## src/rtl/fwd_pkg.sv

```systemverilog
// Shared types and select encodings for the forwarding/hazard unit.
// Selects are 2-bit codes; scoreboard entries describe one in-flight instruction.
package fwd_pkg;

  // Widest register address an entry can hold; REG_AW must not exceed this.
  localparam int FWD_DST_W = 8;

  localparam logic [1:0] FWD_EX_RF        = 2'b00;
  localparam logic [1:0] FWD_EX_EXMEM_ALU = 2'b01;
  localparam logic [1:0] FWD_EX_MEMWB_ALU = 2'b10;
  localparam logic [1:0] FWD_EX_MEMWB_LD  = 2'b11;

  localparam logic [1:0] FWD_ID_RF    = 2'b00;
  localparam logic [1:0] FWD_ID_EXMEM = 2'b01;
  localparam logic [1:0] FWD_ID_MEMWB = 2'b10;

  typedef struct packed {
    logic                 valid;
    logic [FWD_DST_W-1:0] dst;
    logic                 is_load;
    logic                 is_mem;
  } sb_entry_t;

  localparam sb_entry_t SB_EMPTY = '{valid: 1'b0, dst: '0, is_load: 1'b0, is_mem: 1'b0};

endpackage

```

## src/rtl/fwd_hazard_unit_resolve.sv

```systemverilog
// fwd_src_resolve: priority resolver for one source operand against the
// EX/MEM/WB scoreboard entries; youngest matching writer wins.
module fwd_src_resolve
  import fwd_pkg::*;
#(
  parameter int REG_AW = 5
) (
  input  logic [REG_AW-1:0] src_reg_i,
  input  logic              src_used_i,
  input  logic              src_early_i,
  input  logic              ex_vld_i,
  input  logic [REG_AW-1:0] ex_dst_i,
  input  logic              ex_load_i,
  input  logic              mem_vld_i,
  input  logic [REG_AW-1:0] mem_dst_i,
  input  logic              mem_load_i,
  input  logic              wb_vld_i,
  input  logic [REG_AW-1:0] wb_dst_i,
  output logic [1:0]        sel_ex_o,
  output logic [1:0]        sel_id_o,
  output logic              hazard_o
);

  logic ex_hit;
  logic mem_hit;
  logic wb_hit;

  // Stores carry dst=0, so a zero dst never matches (x0 is not tracked).
  assign ex_hit  = ex_vld_i  && (ex_dst_i  != '0) && (ex_dst_i  == src_reg_i);
  assign mem_hit = mem_vld_i && (mem_dst_i != '0) && (mem_dst_i == src_reg_i);
  assign wb_hit  = wb_vld_i  && (wb_dst_i  != '0) && (wb_dst_i  == src_reg_i);

  always_comb begin
    sel_ex_o = FWD_EX_RF;
    sel_id_o = FWD_ID_RF;
    hazard_o = 1'b0;
    if (src_used_i) begin
      if (!src_early_i) begin
        if (ex_hit) begin
          if (ex_load_i) hazard_o = 1'b1;
          else           sel_ex_o = FWD_EX_EXMEM_ALU;
        end else if (mem_hit) begin
          sel_ex_o = mem_load_i ? FWD_EX_MEMWB_LD : FWD_EX_MEMWB_ALU;
        end
      end else begin
        // Early consumers compare in ID, so any EX writer is still too young.
        if (ex_hit) begin
          hazard_o = 1'b1;
        end else if (mem_hit) begin
          if (mem_load_i) hazard_o = 1'b1;
          else            sel_id_o = FWD_ID_EXMEM;
        end else if (wb_hit) begin
          sel_id_o = FWD_ID_MEMWB;
        end
      end
    end
  end

endmodule

```

## src/rtl/fwd_hazard_unit.sv

```systemverilog
// Forwarding and hazard unit: EX/MEM/WB writer scoreboard, registered EX selects,
// combinational ID selects, stalls and memory freeze. Counters under FWD_PERF_CNT_EN.
module fwd_hazard_unit
  import fwd_pkg::*;
#(
  parameter int NUM_SRC = 2,
  parameter int REG_AW  = 5,
  parameter int CNT_W   = 32
) (
  input  logic                      clk,
  input  logic                      rst,
  input  logic                      id_valid,
  input  logic [NUM_SRC*REG_AW-1:0] id_src_reg,
  input  logic [NUM_SRC-1:0]        id_src_used,
  input  logic [NUM_SRC-1:0]        id_src_early,
  input  logic [REG_AW-1:0]         id_dst_reg,
  input  logic                      id_wen,
  input  logic                      id_is_load,
  input  logic                      id_is_mem,
  input  logic                      mem_ready,
  input  logic                      flush,
  output logic                      stall_if_id,
  output logic                      bubble_ex,
  output logic                      freeze,
  output logic [NUM_SRC*2-1:0]      fwd_sel_ex,
  output logic [NUM_SRC*2-1:0]      fwd_sel_id
`ifdef FWD_PERF_CNT_EN
  ,
  output logic [CNT_W-1:0]          cnt_stall,
  output logic [CNT_W-1:0]          cnt_bubble,
  output logic [CNT_W-1:0]          cnt_freeze
`endif
);

  sb_entry_t ex_q, ex_d;
  sb_entry_t mem_q, mem_d;
  sb_entry_t wb_q, wb_d;
  sb_entry_t id_entry;

  logic [NUM_SRC*2-1:0] fwd_sel_ex_q, fwd_sel_ex_d;
  logic [NUM_SRC*2-1:0] sel_ex_w;
  logic [NUM_SRC*2-1:0] sel_id_w;
  logic [NUM_SRC-1:0]   src_haz_w;
  logic                 hazard_w;
  logic                 freeze_w;
  logic                 unused_sb;

  // Non-writers record dst=0 so only stores (is_mem) keep a dst-less entry alive.
  always_comb begin
    id_entry         = SB_EMPTY;
    id_entry.valid   = id_valid && ((id_wen && (id_dst_reg != '0)) || id_is_mem);
    id_entry.dst     = id_wen ? FWD_DST_W'(id_dst_reg) : '0;
    id_entry.is_load = id_is_load;
    id_entry.is_mem  = id_is_mem;
  end

  for (genvar g = 0; g < NUM_SRC; g++) begin : g_src
    fwd_src_resolve #(.REG_AW(REG_AW)) u_resolve (
      .src_reg_i   (id_src_reg[g*REG_AW +: REG_AW]),
      .src_used_i  (id_src_used[g]),
      .src_early_i (id_src_early[g]),
      .ex_vld_i    (ex_q.valid),
      .ex_dst_i    (ex_q.dst[REG_AW-1:0]),
      .ex_load_i   (ex_q.is_load),
      .mem_vld_i   (mem_q.valid),
      .mem_dst_i   (mem_q.dst[REG_AW-1:0]),
      .mem_load_i  (mem_q.is_load),
      .wb_vld_i    (wb_q.valid),
      .wb_dst_i    (wb_q.dst[REG_AW-1:0]),
      .sel_ex_o    (sel_ex_w[g*2 +: 2]),
      .sel_id_o    (sel_id_w[g*2 +: 2]),
      .hazard_o    (src_haz_w[g])
    );
  end

  assign hazard_w = id_valid && (|src_haz_w);
  assign freeze_w = mem_q.valid && mem_q.is_mem && !mem_ready;

  assign stall_if_id = freeze_w | hazard_w;
  assign bubble_ex   = hazard_w & ~freeze_w;
  assign freeze      = freeze_w;
  assign fwd_sel_ex  = fwd_sel_ex_q;
  assign fwd_sel_id  = sel_id_w;

  assign unused_sb = ^{ex_q, mem_q, wb_q};

  always_comb begin
    ex_d         = ex_q;
    mem_d        = mem_q;
    wb_d         = wb_q;
    fwd_sel_ex_d = fwd_sel_ex_q;
    if (!freeze_w) begin
      mem_d = ex_q;
      wb_d  = mem_q;
      if (flush || hazard_w) begin
        ex_d         = SB_EMPTY;
        fwd_sel_ex_d = '0;
      end else begin
        ex_d         = id_entry;
        fwd_sel_ex_d = id_valid ? sel_ex_w : '0;
      end
    end
  end

  always_ff @(posedge clk or negedge rst) begin
    if (!rst) begin
      ex_q         <= SB_EMPTY;
      mem_q        <= SB_EMPTY;
      wb_q         <= SB_EMPTY;
      fwd_sel_ex_q <= '0;
    end else begin
      ex_q         <= ex_d;
      mem_q        <= mem_d;
      wb_q         <= wb_d;
      fwd_sel_ex_q <= fwd_sel_ex_d;
    end
  end

`ifdef FWD_PERF_CNT_EN
  logic [CNT_W-1:0] cnt_stall_q,  cnt_stall_d;
  logic [CNT_W-1:0] cnt_bubble_q, cnt_bubble_d;
  logic [CNT_W-1:0] cnt_freeze_q, cnt_freeze_d;

  // Saturating increments: hold once all-ones is reached.
  always_comb begin
    cnt_stall_d  = cnt_stall_q;
    cnt_bubble_d = cnt_bubble_q;
    cnt_freeze_d = cnt_freeze_q;
    if (hazard_w && !freeze_w && (cnt_stall_q != '1))
      cnt_stall_d = cnt_stall_q + 1'b1;
    if ((flush || hazard_w) && !freeze_w && (cnt_bubble_q != '1))
      cnt_bubble_d = cnt_bubble_q + 1'b1;
    if (freeze_w && (cnt_freeze_q != '1))
      cnt_freeze_d = cnt_freeze_q + 1'b1;
  end

  always_ff @(posedge clk or negedge rst) begin
    if (!rst) begin
      cnt_stall_q  <= '0;
      cnt_bubble_q <= '0;
      cnt_freeze_q <= '0;
    end else begin
      cnt_stall_q  <= cnt_stall_d;
      cnt_bubble_q <= cnt_bubble_d;
      cnt_freeze_q <= cnt_freeze_d;
    end
  end

  assign cnt_stall  = cnt_stall_q;
  assign cnt_bubble = cnt_bubble_q;
  assign cnt_freeze = cnt_freeze_q;
`else
  localparam int unused_cnt_w = CNT_W;
`endif

endmodule
```

## config.mk

```make
export PLATFORM = asap7
export DESIGN_NAME = fwd_hazard_unit
export DESIGN_NICKNAME = d
export VERILOG_FILES = /design/src/rtl/fwd_pkg.sv /design/src/rtl/fwd_hazard_unit_resolve.sv /design/src/rtl/fwd_hazard_unit.sv
export SDC_FILE = /design/constraint.sdc
export NUM_CORES = 1
export LEC_CHECK = 0
export BUFFER_PORTS_ARGS = -buffer_cell BUFx2_ASAP7_75t_R
export CORE_UTILIZATION = 58
export CORNER = TC
export DETAILED_ROUTE_END_ITERATION = 16
export GPL_TIMING_DRIVEN = 0
export PLACE_DENSITY_LB_ADDON = 0.3
export REMOVE_ABC_BUFFERS = 1
export SLEW_MARGIN = 20
export SYNTH_ARGS = -nofsm -noshare
export SYNTH_HDL_FRONTEND = slang
export SYNTH_SLANG_ARGS = --single-unit
```

## constraint.sdc

```tcl
# times in ps, capacitances in fF
create_clock -name clk -period 580 [get_ports clk]
set_input_delay 58 -clock clk [delete_from_list [all_inputs] [get_ports clk]]
set_output_delay 58 -clock clk [all_outputs]
set_load 0.5 [all_outputs]
```

==> flow_summary.yaml, run 1 <==
run_status:
  status: "finished, final reports clean"
sta:
  slew_headroom_pct: 39.51
  fin_crit_sh_pct: 82.30
  setup_violations: 0
  max_freq_mhz: 2095
  fin_setup_tns_ps: 0
  post-route-min-period_ps: 477.3
  rsz0062_at_grt: "false"
  finalHoldViolCount: 0
  slew_violations: 0
  worstMarginPinSlew_ps: 193.6
  worst_clock_skew_ps: 5.234
setup_path:
  cp-end-kind: "output pin"
  arrival_ps: 419
  crit_required_ps: 522
  crit_fanout: 21
  crit_chain: "OR3x1, INVx1, NOR2x1, BUFx2"
  startpoint_type: "register"
  crit_buf_inv: 2
  cpLargestDelayFamily: "buffers and inverters"
  slowest_stage: "INVx1"
  path_class: "register to output pin"
  slowest_delay_ps: 122
synth:
  avgSynthCellArea_um2: 0.1448
  synth_seq_cells: 26
  netlist_instances: 175
  yosysWarnings: 1
  synth_area_um2: 25.34
  yosysUniqueCellTypes: 26
  synth-seq-area-share_pct: 38.90
clock_network:
  cts_setup_buffers: 0
  clkTransAtPathRegs_ps: 46
  cts_root_buffer: "BUFx2"
  cts.sinks: 26
  clockBufferDepth: 2
  cts_hold_buf: 0
  cts-htree-levels: 1
  cts_resized: 0
  cts_tree: "done"
  clk-insertion-delay-late_ps: 51
  cts_made_buffers: 3
placement:
  numPortBuffers: 37
  place_congestion: 0.4979
  dp_hpwl_um: 395.9
  postPlaceCellArea_um2: 30.09
pwr:
  switchingPower_uw: 33.54
  switching_share_pct: 34.17
  leakage_nw: 20.06
  ir_worst_vdd_v: 0.0009163
  pwr-share-comb_pct: 29.2
  p_int_uw: 64.59
  powerDensity_nw_per_um2: 3220
  p_clk_share_pct: 28.0
  seqPwrFrac_pct: 42.8
floorplanning:
  die_w_um: 8.609
  dieArea_um2: 74.11
  coreArea_um2: 42.34
  fp-row-count: 24
  die_h_um: 8.609
  ios: 38
  start_util_pct: 59.85
drt:
  drc: 0
  wl_per_cell_um: 1.768
  drt_pass1_iterations: 2
  final_antenna_net_count: 0
  via_per_inst: 6.644
  vias: 1887
  initialDrtViolationCount: 74
  finalWirelength_um: 502
grt:
  grt_pass1_vias: 1870
  overflow: 0
  grt_start_max_net_pins: 27
  grt.total_usage_pct: 8.545
  grt_pass1_wl_um: 827
flow_run:
  cap_violations: 0
cells_and_area:
  postLayoutCellArea_um2: 30.49
  diodes: 0
  multiInputGateArea_um2: 14.00
  layout-drive-gt1-share_pct: 36.44
  fillers: 238
  register_area_um2: 9.856
  fin_nets: 264
  syn_to_final_growth_pct: 20.31
worst_hold_path:
  hold_class: "input pin to async pin"
-- power by group through the flow --
stage          sequential (mW)  combinational (mW)  clock, mW
6_report                0.0420              0.0287     0.0274
5_1_grt                 0.0423              0.0299     0.0284
4_1_cts                 0.0420              0.0286     0.0273
3_5_place_dp            0.0433              0.0286          0
3_3_place_gp            0.0433              0.0282          0
2_1_floorplan           0.0425              0.0210          0
-- state kept, by name (all words and copies together), names as in the netlist --
register and count:
ex_q 8, fwd_sel_ex 4, wb_q 6, mem_q 8
-- through the flow --
stage / power (mW) / hold slack [ps] / std cells / utilization (%) / setup slack (ps)
after CTS: 0.09791 / 18.26 / 284 / 72.00 / 105.0
after detailed placement: 0.07191 / 57.26 / 280 / 71.07 / 169.1
after global routing: 0.1007 / 16.62 / 284 / 72.00 / 89.35
final: 0.09815 / 14.21 / 284 / 72.00 / 102.7
after global placement: 0.07144 / 54.77 / 280 / 71.07 / 171.2
after floorplan: 0.06347 / 36.84 / 195 / - / 244.8
-- worst register-to-register path, stage delays in order, from the launching register on --
cell and delay, ps:
DFFASRHQNx1 89, OR3x1 92, INVx1 125, AO32x1 56
-- final timing paths --
kind / start / endpoint / slack (ps) / cells past startpoint
max: mem_q[10] / bubble_ex / 103 / 4
min: rst / fwd_sel_ex[2] / 14 / 1
max reg2reg: mem_q[10] / fwd_sel_ex[3] / 204 / 3
min reg2reg: ex_q[0] / mem_q[0] / 55 / 1
max in group asynchronous: rst / wb_q[6] / 536 / 1
min in group clk: id_is_mem / ex_q[0] / 32 / 3
-- final cells by class --
type | instances | share of cell area (%)
sequential | 26 | 32.33
tie | 26 | 3.730
multi-input combinational | 120 | 45.91
tap | 48 | 4.591
clock buffer | 4 | 1.291
timing repair buffer | 37 | 8.847
inverter | 23 | 3.300
-- cell usage after synthesis (all sizes together) --
cell	number	share of area, %
DFFASRHQN	26	39
OR3	6	2.1
INV	23	4.0
TIEHI	1	0.17
AND5	5	2.3
OA21	5	2.0
OR2	3	1.0
OR5	2	0.92
AOI21	7	3.2
AO21	2	0.69
AO32	12	5.5
XNOR2	15	9.6
OAI21	1	0.46
AND2	8	2.8
OA211	1	0.46
NOR2	5	1.7
BUF	5	1.7
AND3	6	2.1
XOR2	15	9.5
OR4	3	1.2
NAND3	1	0.63
NAND2	8	2.8
AND4	13	5.2
AO22	2	1.0
-- placed cells by master, fill, tap and decap left out, types with 3 or more instances in the layout --
cell         Yosys  routed
AND2x2           8       8
AND3x1           6       6
AND4x1          13      13
AND5x1           5       5
AO32x1          12      12
AOI21x1          7       7
BUFx2            4      40
DFFASRHQNx1     26      26
INVx1           23      23
NAND2x1          8       8
NOR2x1           5       5
OA21x2           5       5
OR2x2            3       3
OR3x1            6       6
OR4x1            3       3
TIEHIx1          1      26
XNOR2x2         13      13
XOR2x2          15      15
-- kinds of logic (layout without fill, tap and decap cells) --
kind of cell	Yosys count	after routing	share of synthesized area (%)
buffers and inverters	28	64	5.696
AOI/OAI and AO/OA	30	30	13.41
xor gates and xnor gates	30	30	19.10
DFF	26	26	38.90
other	1	26	0.1726
and+or+nand+nor	60	60	22.73
-- layer usage --
metal	vias to the layer above	track usage [%]	wire length, µm
M2	1045	17.69	173
M5	0	3.103	22
M6	0	0	0
M1	712	-	-
M3	107	18.40	266
M7	-	0	0
M4	23	2.194	39
Power figures use the tool's default switching activity.
==> inputs of run 2 (changes only) <==
--- a/config.mk
+++ b/config.mk
@@ -5,8 +5,9 @@
 export SDC_FILE = /design/constraint.sdc
 export NUM_CORES = 1
 export LEC_CHECK = 0
+export ABC_AREA = 1
 export BUFFER_PORTS_ARGS = -buffer_cell BUFx2_ASAP7_75t_R
-export CORE_UTILIZATION = 58
+export CORE_UTILIZATION = 57
 export CORNER = TC
 export DETAILED_ROUTE_END_ITERATION = 16
 export GPL_TIMING_DRIVEN = 0
==> constraint.sdc (replaced) <==
# times in ps, capacitances in fF
create_clock -name clk -period 440 [get_ports clk]
set_input_delay 44 -clock clk [delete_from_list [all_inputs] [get_ports clk]]
set_output_delay 44 -clock clk [all_outputs]
set_load 0.5 [all_outputs]
==> flow_summary.yaml, run 2 <==
run_status:
  status: "finished, final reports clean"
pwr:
  ir_worst_vdd_v: 0.001148
  powerDensity_nw_per_um2: 3641
  leakage_nw: 21.45
  finalPower_uw: 121.4
synth:
  synth_area_um2: 28.15
  async_flop_share_pct: 100.0
  yosysTopAreaCell: "DFFASRHQNx1"
  avgSynthCellArea_um2: 0.1422
  yosysWarnings: 1
  synth.area.top_cells: "DFFASRHQNx1 (35%), XOR2x2 (17%), OAI21x1 (7.0%), NAND2x1 (6.5%), INVx1 (4.5%)"
  synth_top_cell_area_share_pct: 35.01
  synth_common_cells: "XOR2x2 (30), INVx1 (29), DFFASRHQNx1 (26), NAND2x1 (21), OAI21x1 (17)"
  yosysUniqueCellTypes: 22
  synth_flop_cell: "DFFASRHQNx1"
  synth_seq_cells: 26
  synth-seq-area-share_pct: 35.01
  netlist_instances: 198
  yosys.cell_count.top_type: "XOR2x2"
worst_hold_path:
  hold_class: "input pin to async pin"
drt:
  drt_pass1_iterations: 4
  vias: 1865
  wl_per_cell_um: 1.573
  initialDrtViolationCount: 11
  via_per_inst: 6.036
  wl_m3_um: 240
  finalWirelength_um: 486
  final_antenna_net_count: 0
  m2_length_um: 177
  wl_m4_um: 41
  drc: 0
floorplanning:
  dieArea_um2: 81.50
  ios: 38
  die_w_um: 9.028
  coreArea_um2: 47.02
  start_util_pct: 59.88
  die_h_um: 9.028
  fp-row-count: 25
sta:
  whs_ps: 2.886
  slew_violations: 0
  fin_setup_tns_ps: 0
  fin_crit_sh_pct: 94.74
  setup_violations: 0
  rsz0062_at_grt: "false"
  post-route-min-period_ps: 416.8
  finalHoldViolCount: 0
  worstMarginPinSlew_ps: 202.5
  max_freq_mhz: 2399
  worst_clock_skew_ps: 4.945
  slew_headroom_pct: 36.72
setup_path:
  rr_endpoint: "ex_q[3]"
  crit_chain: "OR3x1, INVx2, BUFx2"
  startpoint: "mem_q[10]"
  slowest_delay_ps: 103
  r2r_start: "mem_q[10]"
  cp.depth: 3
  arrival_ps: 373
  reg2reg_depth: 4
  crit_required_ps: 396
  cp-end-kind: "output pin"
  path_class: "register to output pin"
  crit_fanout: 24
  reg2reg_slack_ps: 80
  crit_buf_inv: 2
  startpoint_type: "register"
  cpLargestDelayFamily: "buffers and inverters"
  crit_path_end: "freeze"
  slowest_stage: "INVx2"
clock_network:
  clkTransAtPathRegs_ps: 43
  cts-htree-levels: 1
  clk-insertion-delay-late_ps: 51
  cts_setup_buffers: 0
  cts_made_buffers: 3
  cts.sinks: 26
  clockBufferDepth: 2
  cts_root_buffer: "BUFx2"
  cts_hold_buf: 0
  cts_tree: "done"
grt:
  grt_pass1_vias: 1844
  grt_pass1_wl_um: 798
  grt_start_max_net_pins: 27
  overflow: 0
  grt.total_usage_pct: 7.871
cells_and_area:
  diodes: 0
  final_common_cell: "BUFx2"
  reg_top3: "ex_q x8, mem_q x8, wb_q x6"
  fillers: 265
  final_cell_mix: "BUFx2 (40), XOR2x2 (30), INVx1 (28)"
  fin_cells: 309
  multiInputGateArea_um2: 16.69
  layout-drive-gt1-share_pct: 32.82
  syn_to_final_growth_pct: 18.44
  register_area_um2: 9.856
  fin_nets: 288
placement:
  placed_cells: 306
  dp_hpwl_um: 397.1
  place_congestion: 0.5112
  numPortBuffers: 37
flow_run:
  cap_violations: 0
## run 2: changes by cell type after synthesis, moves of 11 or more
cell     before  now
OAI21x1       1   17
XOR2x2       15   30
NAND2x1       8   21
XNOR2x2      13    0
AO32x1       12    0
AND4x1       13    2
## run 2: area by class of cell
cell class,instances,area share (%)
clock buffers,3,0.6559
inverters,29,3.848
well taps,50,4.373
multi-input cells,138,50.07
flip-flops and latches,26,29.56
repair buffers,37,8.089
tie cells,26,3.411
## run 2: per-stage QoR
step	area (µm²)	util (%)	setup WS, ps
3_5_place_dp	33.11	70.42	32.42
4_1_cts	33.34	70.91	22.19
5_1_grt	33.34	70.91	7.147
6_report	33.34	70.91	23.16
3_3_place_gp	33.11	70.42	32.88
2_1_floorplan	28.96	-	76.40
## run 2: how the worst min path moves through the flow
stage	startpoint	end	slack, ps	cells after the start
after floorplan	rst	ex_q[0]	23	0
after global placement	ex_q[10]	mem_q[10]	55	1
after detailed placement	ex_q[0]	mem_q[0]	55	1
after CTS	rst	mem_q[0]	5	1
after global routing	rst	ex_q[1]	6	1
final	rst	mem_q[0]	3	1
## run 2: what timing repair did
action	CTS	global route
hold endpoints to repair	0	0
gates resized for setup	1	0
setup endpoints to repair	1	0
## run 2: cells by family after synthesis
logic type | count (synthesis) | share of synthesized area, %
flip-flops | 26 | 35.01
other | 1 | 0.1554
XOR/XNOR | 30 | 17.09
buffers and inverters | 33 | 5.541
AO/OA/AOI/OAI | 34 | 13.31
AND/OR/NAND/NOR | 74 | 28.90
## run 2: power by group
| part | internal [mW] | switching, mW |
|---|---|---|
| clock | 0.00718 | 0.0202 |
| sequential | 0.0482 | 0.00501 |
| combinational | 0.0203 | 0.0206 |
## run 2: routing by layer
metal	share of wire (%)	track usage, %
M7	0	0
M6	0	0
M5	5.6	3.653
M4	8.4	1.615
M3	49	16.17
M2	36	16.92
==> inputs of run 3 (changes only) <==
--- a/config.mk
+++ b/config.mk
@@ -5,9 +5,8 @@
 export SDC_FILE = /design/constraint.sdc
 export NUM_CORES = 1
 export LEC_CHECK = 0
-export ABC_AREA = 1
 export BUFFER_PORTS_ARGS = -buffer_cell BUFx2_ASAP7_75t_R
-export CORE_UTILIZATION = 57
+export CORE_UTILIZATION = 56
 export CORNER = TC
 export DETAILED_ROUTE_END_ITERATION = 16
 export GPL_TIMING_DRIVEN = 0
==> flow_summary.yaml, run 3 (synthesis gave the netlist of run 1 again) <==
run_status:
  status: "finished, violations left"
  violations: "negative hold slack"
placement:
  place_congestion: 0.5208
  placed_cells: 280
  numPortBuffers: 37
  dp_hpwl_um: 379.7
pwr:
  pwr-share-comb_pct: 30.5
  p_int_uw: 78.50
  leakage_nw: 19.94
  p_clk_share_pct: 24.4
  ir_worst_vdd_v: 0.001398
  switchingPower_uw: 44.39
  switching_share_pct: 36.11
  finalPower_uw: 122.9
  seqPwrFrac_pct: 45.0
  powerDensity_nw_per_um2: 4043
cells_and_area:
  reg_top3: "ex_q x8, mem_q x8, wb_q x6"
  syn_to_final_growth_pct: 19.97
  diodes: 0
  fin_cells: 284
  layout-drive-gt1-share_pct: 36.86
  fin_nets: 264
  final_cell_mix: "BUFx2 (40), DFFASRHQNx1 (26), TIEHIx1 (26)"
  fillers: 250
  final_common_cell: "BUFx2"
  register_area_um2: 9.856
  multiInputGateArea_um2: 14.00
setup_path:
  slowest_stage: "DFFASRHQNx1"
  startpoint_type: "register"
  crit_required_ps: 396
  cp-end-kind: "output pin"
  crit_chain: "AND5x1, OR4x1, OR5x1, AND4x1, OR2x2, NAND2x1, BUFx2"
  path_class: "register to output pin"
  slowest_delay_ps: 90
  crit_fanout: 14
  arrival_ps: 384
clock_network:
  clkTransAtPathRegs_ps: 48
  cts.sinks: 26
  cts_made_buffers: 3
  cts_root_buffer: "BUFx2"
  clk-insertion-delay-late_ps: 52
  cts-htree-levels: 1
  cts_tree: "done"
  cts_setup_buffers: 0
  clockBufferDepth: 2
floorplanning:
  fp-row-count: 24
  die_w_um: 8.726
  coreArea_um2: 43.39
  ios: 38
  start_util_pct: 58.40
  dieArea_um2: 76.14
  die_h_um: 8.726
sta:
  worstMarginPinSlew_ps: 154.2
  post-route-min-period_ps: 427.7
  fin_setup_tns_ps: 0
  worst_clock_skew_ps: 5.298
  whs_ps: -2.542
  setup_violations: 0
  rsz0062_at_grt: "false"
  finalHoldViolCount: 4
  max_freq_mhz: 2338
  slew_violations: 0
  fin_crit_sh_pct: 97.21
  slew_headroom_pct: 51.82
grt:
  grt_pass1_vias: 1745
  grt.total_usage_pct: 7.924
  grt_start_max_net_pins: 27
  grt_pass1_wl_um: 788
  overflow: 0
drt:
  initialDrtViolationCount: 70
  wl_per_cell_um: 1.708
  finalWirelength_um: 485
  drc: 0
  via_per_inst: 6.651
  final_antenna_net_count: 0
  vias: 1889
  drt_pass1_iterations: 3
flow_run:
  cap_violations: 0
worst_hold_path:
  hold_class: "input pin to async pin"
## run 3: what timing repair did
action                     CTS  global route
resized for setup            1             0
setup endpoints to repair    2             0
hold buffers                 0             0
## run 3: final timing paths
| check | start | end | slack [ps] | depth (start not counted) |
|---|---|---|---|---|
| setup / recovery | mem_q[4] | stall_if_id | 12 | 7 |
| hold / removal | rst | wb_q[5] | -3 | 1 |
| setup reg to reg | mem_q[4] | ex_q[0] | 109 | 6 |
| hold reg to reg | ex_q[0] | mem_q[0] | 53 | 1 |
| max in group asynchronous | rst | mem_q[1] | 407 | 1 |
| min in group clk | id_is_load | ex_q[1] | 17 | 3 |
## run 3: cell type report
cell class / instances / share of cell area (%)
clock buffers: 3 / 0.7194
well taps: 48 / 4.604
multi-input cells: 120 / 46.04
clock inverters: 1 / 0.2398
tie cells: 26 / 3.741
repair buffers: 37 / 8.873
inverters: 23 / 3.357
flip-flops and latches: 26 / 32.42
## run 3: worst max-delay path, delay by kind of cell (launching register included)
kind                   cells  cell delay [ps]
buffers and inverters      1               24
DFF                        1               90
and+or+nand+nor            6              215
## run 3: per-layer routing
metal | GRT usage, % | wire length, µm | up-vias
M1 | - | - | 710
M2 | 17.51 | 176 | 1045
M3 | 16.79 | 243 | 114
M4 | 2.038 | 51 | 20
M5 | 2.020 | 15 | 0
M6 | 0 | 0 | 0
M7 | 0 | 0 | -
## run 3: power groups by stage
stage,Combinational (mW),Sequential (mW),Clock [mW]
finish,0.0375,0.0553,0.0300
global route,0.0393,0.0557,0.0320
CTS,0.0375,0.0554,0.0302
detailed placement,0.0374,0.0571,0
global placement,0.0372,0.0570,0
floorplan,0.0277,0.0560,0
## run 3: through the flow
stage | setup WS (ps) | cell area, µm² | util, %
final | 12.28 | 30.40 | 70.06
after global routing | 4.163 | 30.40 | 70.06
after CTS | 13.72 | 30.40 | 70.06
after detailed placement | 46.53 | 30.09 | 69.35
after global placement | 45.50 | 30.09 | 69.35
after floorplan | 118.1 | 26.00 | -
